Note: the PDK is modified. The flow below ran on IHP SG13G2 with a modified .lib file, in which the cells' delays, pin capacitances and power were randomly rescaled. The results are therefore not those of the original IHP SG13G2. The other PDK files (.lef, .gds, wire RC) are unchanged.

<file path="config.mk">
export PLATFORM = ihp-sg13g2
export DESIGN_NAME = axi3_sram_rd_slave
export DESIGN_NICKNAME = d
export VERILOG_FILES = /design/src/rtl/axi3_sram_rd_slave.sv
export SDC_FILE = /design/constraint.sdc
export NUM_CORES = 1
export LEC_CHECK = 0
export ABC_CLOCK_PERIOD_IN_PS = 3350
export BUFFER_PORTS_ARGS = -buffer_cell sg13g2_buf_2
export CORE_MARGIN = 25
export CORE_UTILIZATION = 52
export DETAILED_ROUTE_END_ITERATION = 8
export HOLD_SLACK_MARGIN = 0.03
export LIB_FILES = /design/modified/sg13g2_stdcell_typ_1p20V_25C.lib
export PLACE_DENSITY = 0.9
export SLEW_MARGIN = 10
export SYNTH_ARGS = -nofsm -noshare
export SYNTH_HDL_FRONTEND = slang
export SYNTH_SLANG_ARGS = --single-unit
</file>
<file path="constraint.sdc">
create_clock -name aclk -period 3.35 [get_ports aclk]
set_input_delay 0.335 -clock aclk [delete_from_list [all_inputs] [get_ports aclk]]
set_output_delay 0.335 -clock aclk [all_outputs]
set_load 0.02 [all_outputs]
</file>
<file path="src/rtl/axi3_sram_rd_slave.sv">
// rtl/axi3_sram_rd_slave.sv - AXI3 read-only slave serving bursts from a single-port SRAM
// One SRAM read per beat; every accepted burst returns len+1 beats even when they carry errors.
module axi3_sram_rd_slave #(
  parameter int ID_WIDTH   = 4,
  parameter int ADDR_WIDTH = 32,
  parameter int DATA_WIDTH = 32,
  parameter int MEM_AW     = 10
) (
  input  logic                  aclk,
  input  logic                  areset_n,
  input  logic [ID_WIDTH-1:0]   arid,
  input  logic [ADDR_WIDTH-1:0] araddr,
  input  logic [3:0]            arlen,
  input  logic [2:0]            arsize,
  input  logic [1:0]            arburst,
  input  logic [1:0]            arlock,
  input  logic [3:0]            arcache,
  input  logic [2:0]            arprot,
  input  logic                  arvalid,
  output logic                  arready,
  output logic [ID_WIDTH-1:0]   rid,
  output logic [DATA_WIDTH-1:0] rdata,
  output logic [1:0]            rresp,
  output logic                  rlast,
  output logic                  rvalid,
  input  logic                  rready,
  output logic                  mem_re,
  output logic [MEM_AW-1:0]     mem_addr,
  input  logic [DATA_WIDTH-1:0] mem_rdata
);

  localparam int B = $clog2(DATA_WIDTH / 8);
  localparam logic [2:0] MAX_SIZE = 3'(B);
  localparam logic [ADDR_WIDTH-1:0] ONE = {{(ADDR_WIDTH-1){1'b0}}, 1'b1};
  localparam logic [1:0] OKAY   = 2'b00;
  localparam logic [1:0] SLVERR = 2'b10;
  localparam logic [1:0] DECERR = 2'b11;

  typedef enum logic [1:0] {IDLE, RD, RESP} state_t;

  state_t                  state;
  logic [ADDR_WIDTH-1:0]   addr_q;
  logic [3:0]              len_q;
  logic [2:0]              size_q;
  logic [1:0]              burst_q;
  logic [3:0]              beat_q;
  logic                    slv_q;
  logic                    first_q;
  logic [DATA_WIDTH-1:0]   rdata_hold;

  logic [ADDR_WIDTH-1:0]   addr_nxt;
  logic [ADDR_WIDTH-1:0]   iss_addr;
  logic                    iss_slv;
  logic [1:0]              iss_resp;

  logic unused_sideband;
  assign unused_sideband = ^{arlock, arcache, arprot};

  // Burst-wide errors are decided once at AR time and then apply to every beat.
  function automatic logic burst_err(input logic [ADDR_WIDTH-1:0] a, input logic [3:0] len,
                                     input logic [2:0] size, input logic [1:0] burst);
    logic [ADDR_WIDTH-1:0] s_mask;
    logic                  wrap_len_ok;
    s_mask      = (ONE << size) - ONE;
    wrap_len_ok = (len == 4'd1) || (len == 4'd3) || (len == 4'd7) || (len == 4'd15);
    return (size > MAX_SIZE) || (burst == 2'b11) ||
           ((burst == 2'b10) && (!wrap_len_ok || ((a & s_mask) != '0)));
  endfunction

  function automatic logic dec_err(input logic [ADDR_WIDTH-1:0] a);
    return a[ADDR_WIDTH-1:MEM_AW+B] != '0;
  endfunction

  function automatic logic [ADDR_WIDTH-1:0] next_addr(input logic [ADDR_WIDTH-1:0] a,
                                                      input logic [3:0] len,
                                                      input logic [2:0] size,
                                                      input logic [1:0] burst);
    logic [ADDR_WIDTH-1:0] s;
    logic [ADDR_WIDTH-1:0] w;
    s = ONE << size;
    w = {{(ADDR_WIDTH-5){1'b0}}, ({1'b0, len} + 5'd1)} << size;
    case (burst)
      2'b01:   return (a & ~(s - ONE)) + s;
      2'b10:   return (a & ~(w - ONE)) | ((a + s) & (w - ONE));
      default: return a;
    endcase
  endfunction

  // The beat about to be issued comes from the AR channel in IDLE, else from the burst state.
  always_comb begin
    addr_nxt = next_addr(addr_q, len_q, size_q, burst_q);
    if (state == IDLE) begin
      iss_addr = araddr;
      iss_slv  = burst_err(araddr, arlen, arsize, arburst);
    end else begin
      iss_addr = addr_nxt;
      iss_slv  = slv_q;
    end
    iss_resp = iss_slv ? SLVERR : (dec_err(iss_addr) ? DECERR : OKAY);
  end

  // SRAM data is live only in the first RESP cycle; after that the hold copy keeps rdata stable.
  assign rdata = first_q ? ((rresp == OKAY) ? mem_rdata : '0) : rdata_hold;

  always_ff @(posedge aclk) begin
    if (!areset_n) begin
      state      <= IDLE;
      arready    <= 1'b0;
      rvalid     <= 1'b0;
      rlast      <= 1'b0;
      rid        <= '0;
      rresp      <= OKAY;
      mem_re     <= 1'b0;
      mem_addr   <= '0;
      rdata_hold <= '0;
      first_q    <= 1'b0;
      addr_q     <= '0;
      len_q      <= '0;
      size_q     <= '0;
      burst_q    <= '0;
      beat_q     <= '0;
      slv_q      <= 1'b0;
    end else begin
      first_q <= 1'b0;
      if (first_q) rdata_hold <= rdata;
      case (state)
        IDLE: begin
          if (arvalid && arready) begin
            rid      <= arid;
            addr_q   <= araddr;
            len_q    <= arlen;
            size_q   <= arsize;
            burst_q  <= arburst;
            beat_q   <= '0;
            slv_q    <= iss_slv;
            arready  <= 1'b0;
            mem_re   <= (iss_resp == OKAY);
            mem_addr <= iss_addr[MEM_AW+B-1:B];
            rresp    <= iss_resp;
            state    <= RD;
          end else begin
            arready <= 1'b1;
          end
        end
        RD: begin
          mem_re  <= 1'b0;
          rvalid  <= 1'b1;
          rlast   <= (beat_q == len_q);
          first_q <= 1'b1;
          state   <= RESP;
        end
        RESP: begin
          if (rready) begin
            rvalid <= 1'b0;
            rlast  <= 1'b0;
            if (rlast) begin
              arready <= 1'b1;
              state   <= IDLE;
            end else begin
              beat_q   <= beat_q + 4'd1;
              addr_q   <= addr_nxt;
              mem_re   <= (iss_resp == OKAY);
              mem_addr <= iss_addr[MEM_AW+B-1:B];
              rresp    <= iss_resp;
              state    <= RD;
            end
          end
        end
        default: state <= IDLE;
      endcase
    end
  end

endmodule

</file>
<file path="ihp-sg13g2_excerpts/config.mk">
# From ihp-sg13g2/config.mk (excerpt)
# A value set with ?= is a default, which the design's own settings replace.
export DONT_USE_CELLS += \
sg13g2_lgcp_1 \
sg13g2_sighold \
sg13g2_slgcp_1 \
sg13g2_dfrbp_2
export CORE_MARGIN ?= 17.5
export PLACE_DENSITY ?= 0.65
export MIN_ROUTING_LAYER    ?= Metal2
export MAX_ROUTING_LAYER    ?= Metal5
</file>
<file path="ihp-sg13g2_excerpts/tech.lef">
# From ihp-sg13g2/lef/sg13g2_tech.lef (excerpt)
LAYER Metal2
  TYPE ROUTING ;
  DIRECTION VERTICAL ;
  PITCH 0.48 ;
  WIDTH 0.20 ;
END Metal2
LAYER Metal3
  TYPE ROUTING ;
  DIRECTION HORIZONTAL ;
  PITCH 0.42 ;
  WIDTH 0.20 ;
END Metal3
LAYER Metal4
  TYPE ROUTING ;
  DIRECTION VERTICAL ;
  PITCH 0.48 ;
  WIDTH 0.20 ;
END Metal4
LAYER Metal5
  TYPE ROUTING ;
  DIRECTION HORIZONTAL ;
  PITCH 0.42 ;
  WIDTH 0.20 ;
END Metal5
# From ihp-sg13g2/lef/sg13g2_stdcell.lef (excerpt)
SITE CoreSite
  CLASS CORE ;
  SIZE 0.48 BY 3.78 ;
END CoreSite
</file>
<file path="ihp-sg13g2_excerpts/setRC.tcl">
# From ihp-sg13g2/setRC.tcl (excerpt)
# Resistance in kohm and capacitance in pF, per um of wire. Final timing uses extracted values instead.
set_layer_rc -layer Metal2 -resistance 2.53519E-03 -capacitance 1.69121E-04
set_layer_rc -layer Metal3 -resistance 1.54329E-03 -capacitance 1.82832E-04
set_layer_rc -layer Metal4 -resistance 6.31424E-04 -capacitance 1.66454E-04
set_layer_rc -layer Metal5 -resistance 6.84051E-04 -capacitance 8.57431E-05
set_wire_rc -signal -resistance 2.07259E-03 -capacitance 1.73072E-04
set_wire_rc -clock -resistance 2.48603E-03 -capacitance 1.44812E-04
</file>
<file path="ihp-sg13g2_excerpts/modified/cells.lib">
/* modified .lib (not the original values) */
/* Excerpt of the modified library that the flow read. Cells: for some kinds of gate, the type with
   the most total area after synthesis. It also covers part of the worst setup path after synthesis.
   Delay tables are given for some arcs of that path, cut to the rows and columns near its slews and
   loads. Where several tables fit an arc's edges, the slowest sets its delay; tables that set no
   delay on this path are left out. The other tables are samples, cut to their first index points.
   Everything else is left out. */
/* /design/modified/sg13g2_stdcell_typ_1p20V_25C.lib (modified) */
library (sg13g2_stdcell_typ_1p20V_25C) {
  delay_model : table_lookup;
  capacitive_load_unit (1,pf);
  leakage_power_unit : "1pW";
  time_unit : "1ns";
  voltage_unit : "1V";
  nom_voltage : 1.2;
  power_lut_template (POWER_7x7ds1) {
    variable_1 : input_transition_time;
    variable_2 : total_output_net_capacitance;
  }
  lu_table_template (TIMING_DELAY_7x7ds1) {
    variable_1 : input_net_transition;
    variable_2 : total_output_net_capacitance;
  }
  power_lut_template (passive_POWER_7x1ds1) {
    variable_1 : input_transition_time;
  }
  cell (sg13g2_a21o_1) {
    area : 12.7008;
    cell_leakage_power : 284.933;
    pin (X) {
      direction : "output";
      function : "((A1*A2)+B1)";
      internal_power () {
        related_pin : "B1";
        rise_power (POWER_7x7ds1) {
          index_1 ("0.0186, 0.0966");
          index_2 ("0.001, 0.0234, 0.039");
          values ( \
            "0.00951886, 0.0101527, 0.0101548", \
            "0.00897661, 0.0095145, 0.00971873" \
          );
        }
      }
    }
    pin (A1) {
      direction : "input";
      capacitance : 0.00228277;
    }
    pin (A2) {
      direction : "input";
      capacitance : 0.00235817;
    }
    pin (B1) {
      direction : "input";
      capacitance : 0.00221057;
    }
  }
  cell (sg13g2_a22oi_1) {
    area : 10.8486;
    pin (Y) {
      direction : "output";
      function : "!((A1*A2)+(B1*B2))";
      timing () {
        related_pin : "B1";
        timing_sense : negative_unate;
        timing_type : combinational;
        when : "(A1 * !A2)";
        cell_fall (TIMING_DELAY_7x7ds1) {
          index_1 ("0.0186, 0.0966, 0.174");
          index_2 ("0.001, 0.0234");
          values ( \
            "0.056184, 0.189508", \
            "0.0930557, 0.242778", \
            "0.115472, 0.287939" \
          );
        }
      }
    }
    pin (A1) {
      direction : "input";
      capacitance : 0.00260703;
    }
    pin (A2) {
      direction : "input";
      capacitance : 0.00260038;
    }
    pin (B1) {
      direction : "input";
      capacitance : 0.00255181;
    }
    pin (B2) {
      direction : "input";
      capacitance : 0.00253293;
    }
  }
  cell (sg13g2_and2_1) {
    area : 9.072;
    cell_leakage_power : 262.835;
    pin (X) {
      direction : "output";
      function : "(A*B)";
      timing () {
        related_pin : "B";
        timing_sense : positive_unate;
        timing_type : combinational;
        cell_rise (TIMING_DELAY_7x7ds1) {
          index_1 ("0.0186, 0.0966, 0.174");
          index_2 ("0.001, 0.0234");
          values ( \
            "0.107005, 0.210958", \
            "0.153691, 0.258835", \
            "0.185519, 0.292472" \
          );
        }
      }
    }
    pin (A) {
      direction : "input";
      capacitance : 0.00195777;
    }
    pin (B) {
      direction : "input";
      capacitance : 0.00195281;
    }
  }
  cell (sg13g2_buf_1) {
    area : 7.2576;
    cell_leakage_power : 111.42;
    pin (X) {
      direction : "output";
      function : "A";
    }
    pin (A) {
      direction : "input";
      capacitance : 0.00196915;
    }
  }
  cell (sg13g2_buf_4) {
    area : 14.5152;
    pin (X) {
      direction : "output";
      function : "A";
      timing () {
        related_pin : "A";
        timing_sense : positive_unate;
        timing_type : combinational;
        cell_fall (TIMING_DELAY_7x7ds1) {
          index_1 ("0.0186, 0.0966");
          index_2 ("0.001, 0.0936");
          values ( \
            "0.104907, 0.212765", \
            "0.16774, 0.277292" \
          );
        }
      }
    }
    pin (A) {
      direction : "input";
      capacitance : 0.00322087;
    }
  }
  cell (sg13g2_dfrbpq_1) {
    area : 48.9888;
    cell_leakage_power : 704.512;
    pin (Q) {
      direction : "output";
      function : "IQ";
      timing () {
        related_pin : "CLK";
        timing_sense : non_unate;
        timing_type : rising_edge;
        cell_fall (TIMING_DELAY_7x7ds1) {
          index_1 ("0.0186, 0.0966");
          index_2 ("0.001, 0.0234, 0.039");
          values ( \
            "0.28697, 0.388959, 0.45334", \
            "0.356923, 0.459147, 0.523782" \
          );
        }
      }
    }
    pin (CLK) {
      direction : "input";
      capacitance : 0.00240962;
      internal_power () {
        rise_power (passive_POWER_7x1ds1) {
          index_1 ("0.0186, 0.0966, 0.174");
          values ( \
            "0.0128143, 0.0123662, 0.0123968" \
          );
        }
      }
    }
    pin (D) {
      direction : "input";
      capacitance : 0.00123507;
    }
    pin (RESET_B) {
      direction : "input";
      capacitance : 0.00442539;
    }
    ff (IQ,IQN) {
      clear : "RESET_B'";
      clocked_on : "CLK";
      next_state : "D";
    }
  }
  cell (sg13g2_inv_1) {
    area : 5.4432;
    cell_leakage_power : 62.3732;
    pin (Y) {
      direction : "output";
      function : "!(A)";
      timing () {
        related_pin : "A";
        timing_sense : negative_unate;
        timing_type : combinational;
        cell_rise (TIMING_DELAY_7x7ds1) {
          index_1 ("0.0186, 0.0966, 0.174");
          index_2 ("0.001, 0.0234, 0.039");
          values ( \
            "0.0275567, 0.113762, 0.171704", \
            "0.0533768, 0.170688, 0.230938", \
            "0.0662755, 0.21578, 0.283058" \
          );
        }
      }
    }
    pin (A) {
      direction : "input";
      capacitance : 0.00223661;
    }
  }
  cell (sg13g2_mux2_1) {
    area : 18.144;
    cell_leakage_power : 443.41;
    pin (X) {
      direction : "output";
      function : "(!S*A0)+(S*A1)";
      timing () {
        related_pin : "A0";
        timing_sense : positive_unate;
        timing_type : combinational;
        cell_rise (TIMING_DELAY_7x7ds1) {
          index_1 ("0.0186, 0.0966, 0.174");
          index_2 ("0.001, 0.0234, 0.039");
          values ( \
            "0.138417, 0.262146, 0.339918", \
            "0.200638, 0.32495, 0.402891", \
            "0.242979, 0.368855, 0.447047" \
          );
        }
      }
    }
    pin (A0) {
      direction : "input";
      capacitance : 0.00272494;
    }
    pin (A1) {
      direction : "input";
      capacitance : 0.00282692;
    }
    pin (S) {
      direction : "input";
      capacitance : 0.0049493;
    }
  }
  cell (sg13g2_nand2_1) {
    area : 7.2576;
    cell_leakage_power : 121.056;
    pin (Y) {
      direction : "output";
      function : "!(A*B)";
    }
    pin (A) {
      direction : "input";
      capacitance : 0.00259734;
    }
    pin (B) {
      direction : "input";
      capacitance : 0.00268031;
    }
  }
  cell (sg13g2_nand4_1) {
    area : 10.8864;
    pin (Y) {
      direction : "output";
      function : "!(A*B*C*D)";
      timing () {
        related_pin : "D";
        timing_sense : negative_unate;
        timing_type : combinational;
        cell_fall (TIMING_DELAY_7x7ds1) {
          index_1 ("0.3294, 0.6408");
          index_2 ("0.001, 0.0234");
          values ( \
            "0.22721, 0.527482", \
            "0.279575, 0.629342" \
          );
        }
      }
    }
    pin (A) {
      direction : "input";
      capacitance : 0.00258393;
    }
    pin (B) {
      direction : "input";
      capacitance : 0.00270931;
    }
    pin (C) {
      direction : "input";
      capacitance : 0.00272616;
    }
    pin (D) {
      direction : "input";
      capacitance : 0.00269941;
    }
  }
  cell (sg13g2_nor2_1) {
    area : 7.2576;
    cell_leakage_power : 138.482;
    pin (Y) {
      direction : "output";
      function : "!(A+B)";
    }
    pin (A) {
      direction : "input";
      capacitance : 0.00304068;
    }
    pin (B) {
      direction : "input";
      capacitance : 0.00291906;
    }
  }
  cell (sg13g2_nor4_2) {
    area : 21.7728;
    pin (Y) {
      direction : "output";
      function : "!(A+B+C+D)";
      timing () {
        related_pin : "D";
        timing_sense : negative_unate;
        timing_type : combinational;
        cell_rise (TIMING_DELAY_7x7ds1) {
          index_1 ("0.0186, 0.0966, 0.174");
          index_2 ("0.001, 0.0468");
          values ( \
            "0.107097, 0.584652", \
            "0.148844, 0.628713", \
            "0.179585, 0.675678" \
          );
        }
      }
    }
    pin (A) {
      direction : "input";
      capacitance : 0.00575888;
    }
    pin (B) {
      direction : "input";
      capacitance : 0.00571716;
    }
    pin (C) {
      direction : "input";
      capacitance : 0.00567206;
    }
    pin (D) {
      direction : "input";
      capacitance : 0.00553397;
    }
  }
  cell (sg13g2_o21ai_1) {
    area : 9.072;
    cell_leakage_power : 238.083;
    pin (Y) {
      direction : "output";
      function : "!((A1+A2)*B1)";
      timing () {
        related_pin : "A2";
        timing_sense : negative_unate;
        timing_type : combinational;
        cell_rise (TIMING_DELAY_7x7ds1) {
          index_1 ("0.0186, 0.0966");
          index_2 ("0.001, 0.0234");
          values ( \
            "0.0725199, 0.268291", \
            "0.108993, 0.31247" \
          );
        }
      }
      internal_power () {
        related_pin : "B1";
        rise_power (POWER_7x7ds1) {
          index_1 ("0.0186, 0.0966, 0.174");
          index_2 ("0.001, 0.0234");
          values ( \
            "0.00170888, 0.00222709", \
            "0.00155412, 0.00198893", \
            "0.00170374, 0.00184296" \
          );
        }
      }
    }
    pin (A1) {
      direction : "input";
      capacitance : 0.00323669;
    }
    pin (A2) {
      direction : "input";
      capacitance : 0.00320698;
    }
    pin (B1) {
      direction : "input";
      capacitance : 0.00308124;
    }
  }
  cell (sg13g2_or2_1) {
    area : 9.072;
    cell_leakage_power : 220.598;
    pin (X) {
      direction : "output";
      function : "(A+B)";
      timing () {
        related_pin : "A";
        timing_sense : positive_unate;
        timing_type : combinational;
        cell_fall (TIMING_DELAY_7x7ds1) {
          index_1 ("0.0186, 0.0966");
          index_2 ("0.001, 0.0234");
          values ( \
            "0.16042, 0.27226", \
            "0.211212, 0.324475" \
          );
        }
      }
    }
    pin (A) {
      direction : "input";
      capacitance : 0.00234531;
    }
    pin (B) {
      direction : "input";
      capacitance : 0.00218226;
    }
  }
  cell (sg13g2_tiehi) {
    area : 7.2576;
    cell_leakage_power : 65.034;
    pin (L_HI) {
      direction : "output";
      function : "1";
    }
  }
  cell (sg13g2_xor2_1) {
    area : 14.5152;
    cell_leakage_power : 240.262;
    pin (X) {
      direction : "output";
      function : "(A^B)";
      timing () {
        related_pin : "B";
        timing_sense : positive_unate;
        timing_type : combinational;
        when : "!A";
        cell_fall (TIMING_DELAY_7x7ds1) {
          index_1 ("0.0966, 0.174, 0.3294");
          index_2 ("0.001, 0.0234");
          values ( \
            "0.114422, 0.178025", \
            "0.136102, 0.201305", \
            "0.166838, 0.235224" \
          );
        }
      }
    }
    pin (A) {
      direction : "input";
      capacitance : 0.00551546;
    }
    pin (B) {
      direction : "input";
      capacitance : 0.00493019;
    }
  }
}
</file>
# results with the modified .lib
The excerpt's cells in the synthesized netlist.
Instances and area: dfrbpq_1 (number 101, total area 4947.9 µm²); a21o_1 (number 53, total area 673.1 µm²); o21ai_1 (number 71, total area 644.1 µm²); nand2_1 (number 78, total area 566.1 µm²); buf_1 (number 70, total area 508.0 µm²); nor2_1 (number 66, total area 479.0 µm²); and2_1 (number 51, total area 462.7 µm²); a22oi_1 (number 24, total area 260.4 µm²); xor2_1 (number 17, total area 246.8 µm²); nand4_1 (number 22, total area 239.5 µm²); inv_1 (number 27, total area 147.0 µm²); or2_1 (number 14, total area 127.0 µm²); mux2_1 (number 6, total area 108.9 µm²); nor4_2 (number 5, total area 108.9 µm²); buf_4 (number 6, total area 87.1 µm²); tiehi (number 1, total area 7.3 µm²); types not in the excerpt (18) (number 291, total area 3128.0 µm²); total (number 903, total area 12741.6 µm²).

Cell delays on the worst setup path before layout. Ideal clock, no wire load.

Path type: reg2reg. Launch clock arrival: 0.0000 ns.

Arc by arc: dfrbpq_1 (arc CLK -> Q, transitions rise -> fall, slew at the input 0.0000 ns, load 0.0073 pF, arc delay 0.2991 ns, output arrival 0.2991 ns); buf_8 (arc A -> X, transitions fall -> fall, slew at the input 0.0607 ns, load 0.0143 pF, arc delay 0.1475 ns, output arrival 0.4466 ns); or2_1 (arc A -> X, transitions fall -> fall, slew at the input 0.0377 ns, load 0.0031 pF, arc delay 0.1833 ns, output arrival 0.6300 ns); buf_4 (arc A -> X, transitions fall -> fall, slew at the input 0.0498 ns, load 0.0130 pF, arc delay 0.1441 ns, output arrival 0.7741 ns); nor4_2 (arc D -> Y, transitions fall -> rise, slew at the input 0.0440 ns, load 0.0172 pF, arc delay 0.2896 ns, output arrival 1.0637 ns); or3_1 (arc B -> X, transitions rise -> rise, slew at the input 0.3549 ns, load 0.0076 pF, arc delay 0.3271 ns, output arrival 1.3908 ns); a22oi_1 (arc B1 -> Y, transitions rise -> fall, slew at the input 0.0884 ns, load 0.0031 pF, arc delay 0.1030 ns, output arrival 1.4938 ns); buf_4 (arc A -> X, transitions fall -> fall, slew at the input 0.0908 ns, load 0.0321 pF, arc delay 0.1997 ns, output arrival 1.6935 ns); buf_16 (arc A -> X, transitions fall -> fall, slew at the input 0.0688 ns, load 0.0309 pF, arc delay 0.1551 ns, output arrival 1.8487 ns); nor4_2 (arc A -> Y, transitions fall -> rise, slew at the input 0.0394 ns, load 0.0169 pF, arc delay 0.3672 ns, output arrival 2.2159 ns); nand4_1 (arc D -> Y, transitions rise -> fall, slew at the input 0.3737 ns, load 0.0048 pF, arc delay 0.2875 ns, output arrival 2.5034 ns); xor2_1 (arc B -> X, transitions fall -> fall, slew at the input 0.1713 ns, load 0.0030 pF, arc delay 0.1412 ns, output arrival 2.6447 ns); o21ai_1 (arc A2 -> Y, transitions fall -> rise, slew at the input 0.0668 ns, load 0.0020 pF, arc delay 0.1040 ns, output arrival 2.7487 ns); and2_1 (arc B -> X, transitions rise -> rise, slew at the input 0.0793 ns, load 0.0012 pF, arc delay 0.1444 ns, output arrival 2.8930 ns).

Arrival: 2.8930 ns. Required time: 3.1245 ns. Path slack: 0.2314 ns.

# results with the modified .lib
==> summary.txt <==
Cells and area
  – Diodes inserted: 0
  – Share of cells above drive strength 1: roughly 16%
  – Final instance area: 0.0160 mm2
  – NumNets Final: between 1k and 1.5k
  – Layout area overhead: 25.2%

Job
  – Maxcap violations: 0

STA
  – Worst clock skew: between 0.01 and 0.015 ns
  – RSZ-0062 raised after global routing: true
  – Final setup vio count: 0
  – Final Hold Vio Count: 0
  – Worst slew pin tran: 0.546 ns
  – Pins over their slew limit: 0
  – Fin worst setup slack: between 0.06 and 0.07 ns
  – F_max: roughly 300 MHz
  – Slew HR: between 70% and 80%
  – Min Tclk post-route: between 3 and 4 ns
  – Part of the cycle the worst path needs: between 90 and 100%
  – Max-fanout violation count: 1

CTS
  – CTS buffer count: 17
  – Clock buffer depth: 2
  – Cts hold-fix bufs: 0
  – Root Buffer: buf_8
  – H-Tree Depth: 4
  – Clock Latency Late Sink: 0.52 ns
  – Clk slew on worst S/H paths: around 0.060 ns
  – CTS tree: done
  – Sink Count: between 100 and 150

Critical path
  – Reg2Reg Depth: 13
  – Setup crit start: size_q[1]
  – Worst setup path class: reg2reg
  – Worst Path Required: ~3.5 ns
  – Reg-to-reg critical path endpoint: mem_addr[2]
  – CP max-delay cell: dfrbpq_2
  – CP max stage delay: around 0.41 ns
  – Crit-path cells: buf_8 > buf_8 > nor2b_2 > buf_2 > a22oi_1 > nand3_1 > o21ai_1 > buf_2 > a21o_1 > and4_1 > xnor2_1 > o21ai_1 > a221oi_1
  – R2R Path Start: size_q[1]
  – Worst Setup Start Kind: register
  – CP top delay family: compound AO/OA/AOI/OAI gates
  – Crit Path Max Fanout: 5
  – Critical path buffers and inverters: 4
  – CP Capture Type: register
  – Arr. time, crit path: around 3.5 ns
  – Flop2flop setup slack: roughly 0.063 ns

Placement
  – DP Wirelength: about 25,000 um
  – Gpl congestion: between 0.5 and 0.6
  – DP Worst Slack: -0.0226 ns
  – IO Port Bufs: 132
  – Post-DP Area: approximately 0.015 mm2

Detailed routing
  – Final ANT Viol Nets: 0
  – WL/cell: approximately 25 um
  – Initial drt markers: ~680
  – Metal2 Routed Length: roughly 15,000 um
  – # DRC: 0
  – Routed length on Metal4: ~1700 um
  – Metal3 Routed Length: 13,600 um
  – Routed WL: 30,700 um
  – Vias per cell: around 6.1
  – Pre-antenna DRT Iters: 5
  – Via count: approximately 7.4k

Floorplanning
  – Die Y-Extent: 207 um
  – Core footprint: 0.0242 mm2
  – Placement Rows: roughly 40
  – Die width: 207 um
  – Initial Util: 52.7%
  – Full die area: between 0.04 and 0.05 mm2
  – IO Pins: around 140
  – Tap cell count: 0

Yosys
  – Yosys warns: 1
  – Syn Area/Cell: ~14 um2
  – Post-synthesis simple-gate area fraction: about 29%
  – Netlist cell types: 34
  – Post-synthesis sequential area ratio: between 30% and 40%
  – Largest family of logic cells by synthesized area: simple AND/OR/NAND/NOR gates
  – Mapped Area: about 0.013 mm2
  – Post-synthesis register bit count: between 100 and 150
  – XOR/XNOR Fraction of Synth Area: around 3.8%
  – Synth Instances: between 900 and 1k
  – Compound-gate portion of the synthesized area: between 10% and 20%
  – Multiplexer area fraction after synthesis: less than 1%

Pwr
  – Leakage: roughly 0.73 uW
  – Power per cell area: between 200 and 250 mW/mm2
  – Maximum vdd drop: 4.72 mV
  – Total Power: 3700 uW

GRT
  – Total grt overflow: 0
  – Initial antenna violation count: 0
  – First-pass GRT wire length: between 40,000 and 50,000 um
  – Vias in the first global route: slightly above 7k
  – Total Routing Usage GR: under 10%
  – Largest net degree at the start of global routing: 17

Hold path
  – Hold Crit Endpoint: rid[1]
  – Worst hold path depth: 3
  – Start point of the worst hold path: arid[1]
  – Hold Crit Class: in2reg

Status
  – Status: finished with violations
  – Failing checks: fanout limit
-- synth_stat cells (all sizes together) --
library cell  number  area (um2)
and2              51         463
nand3             33         299
a221oi            19         276
nor4              17         240
and3               3        38.1
buf               96         871
nand3b            10         127
a22oi             24         260
tiehi              1        7.26
a21o              53         673
nand2b            15         142
xnor2             16         232
nand4             22         240
or3                8         102
nand2             78         566
or2               14         127
xor2              17         247
o21ai             71         644
and4               5        72.6
dfrbpq           101        4950
nor2b             37         336
nor2              66         479
inv               27         147
a21oi             73         662
mux2               6         109
nor3              32         319
or4                8         116
-- sequential cells by signal, indices dropped and copies added (netlist names), 2 cells and up --
register and flops:
len_q 4, state 2, rdata_hold 32, beat_q 4, size_q 3, addr_q 32, burst_q 2, mem_addr 10
rresp 2, rid 4
-- area by class of cell --
cell class,instances,area [um2]
clock buffer,28,849
fill,1193,8220
inverter,27,149
multi-input combinational,678,6790
sequential,101,4960
tie,101,733
timing repair buffer,292,2480
-- worst min-delay path: stages --
cell     delay [ns]
buf_2          0.09
nand2_1        0.05
a21oi_1        0.07
-- cell usage in the layout (no fill, tap or decap), drive strengths merged, types with 17 or more instances in the layout --
cell / n
nor2: 66
nand3: 33
nand4: 22
tiehi: 101
and2: 51
a22oi: 24
a21o: 53
dfrbpq: 101
a21oi: 73
o21ai: 71
nand2: 78
xor2: 17
inv: 27
nor4: 17
a221oi: 19
buf: 320
nor3: 32
nor2b: 37
-- where the power goes --
part | internal, uW | switching [uW]
Sequential | 1960 | 31.4
Clock | 991 | 325
Combinational | 192 | 206
Total | 3140 | 562
-- worst max-delay path by stage --
stage	end	slack, ns	depth (start not counted)
final	mem_addr[2]	0.06	13
after global routing	mem_addr[2]	-0.13	13
after CTS	mem_addr[2]	0.008	12
after detailed placement	mem_addr[7]	-0.02	13
after global placement	mem_addr[7]	0.09	13
after floorplan	addr_q[30]	0.23	13
-- metrics by stage --
step / std cells / TNS [ns] / hold slack (ns) / utilization [%]
6_report: 1227 / 0 / 0.104 / 66.0
5_1_grt: 1227 / -0.564 / 0.0984 / 66.0
4_1_cts: 1213 / 0 / 0.0777 / 65.1
3_5_place_dp: 1182 / -0.0553 / 0.531 / 61.4
3_3_place_gp: 1182 / 0 / 0.523 / 61.4
2_1_floorplan: 1003 / 0 / 0.513 / -
-- per-layer routing --
metal / share of wire (%) / vias up / track usage, %
Metal5: 0.039 / - / 0
Metal4: 5.6 / 4 / 0.208
Metal3: 44 / 325 / 15.0
Metal2: 50 / 3356 / 23.6
Metal1: - / 3750 / -
-- cells by family after synthesis --
logic type | count (synthesis)
other | 1
buffers and inverters | 123
XOR/XNOR | 33
flip-flops | 101
AND/OR/NAND/NOR | 399
AO/OA/AOI/OAI | 240
multiplexers | 6
-- repair_timing --
item,in CTS,in global routing
gates resized for setup,3,30
hold endpoints to repair,0,0
setup buffers,3,14
pin swaps,2,9
endpoints found under the setup margin,5,29
(Power assumes the default switching activity.)
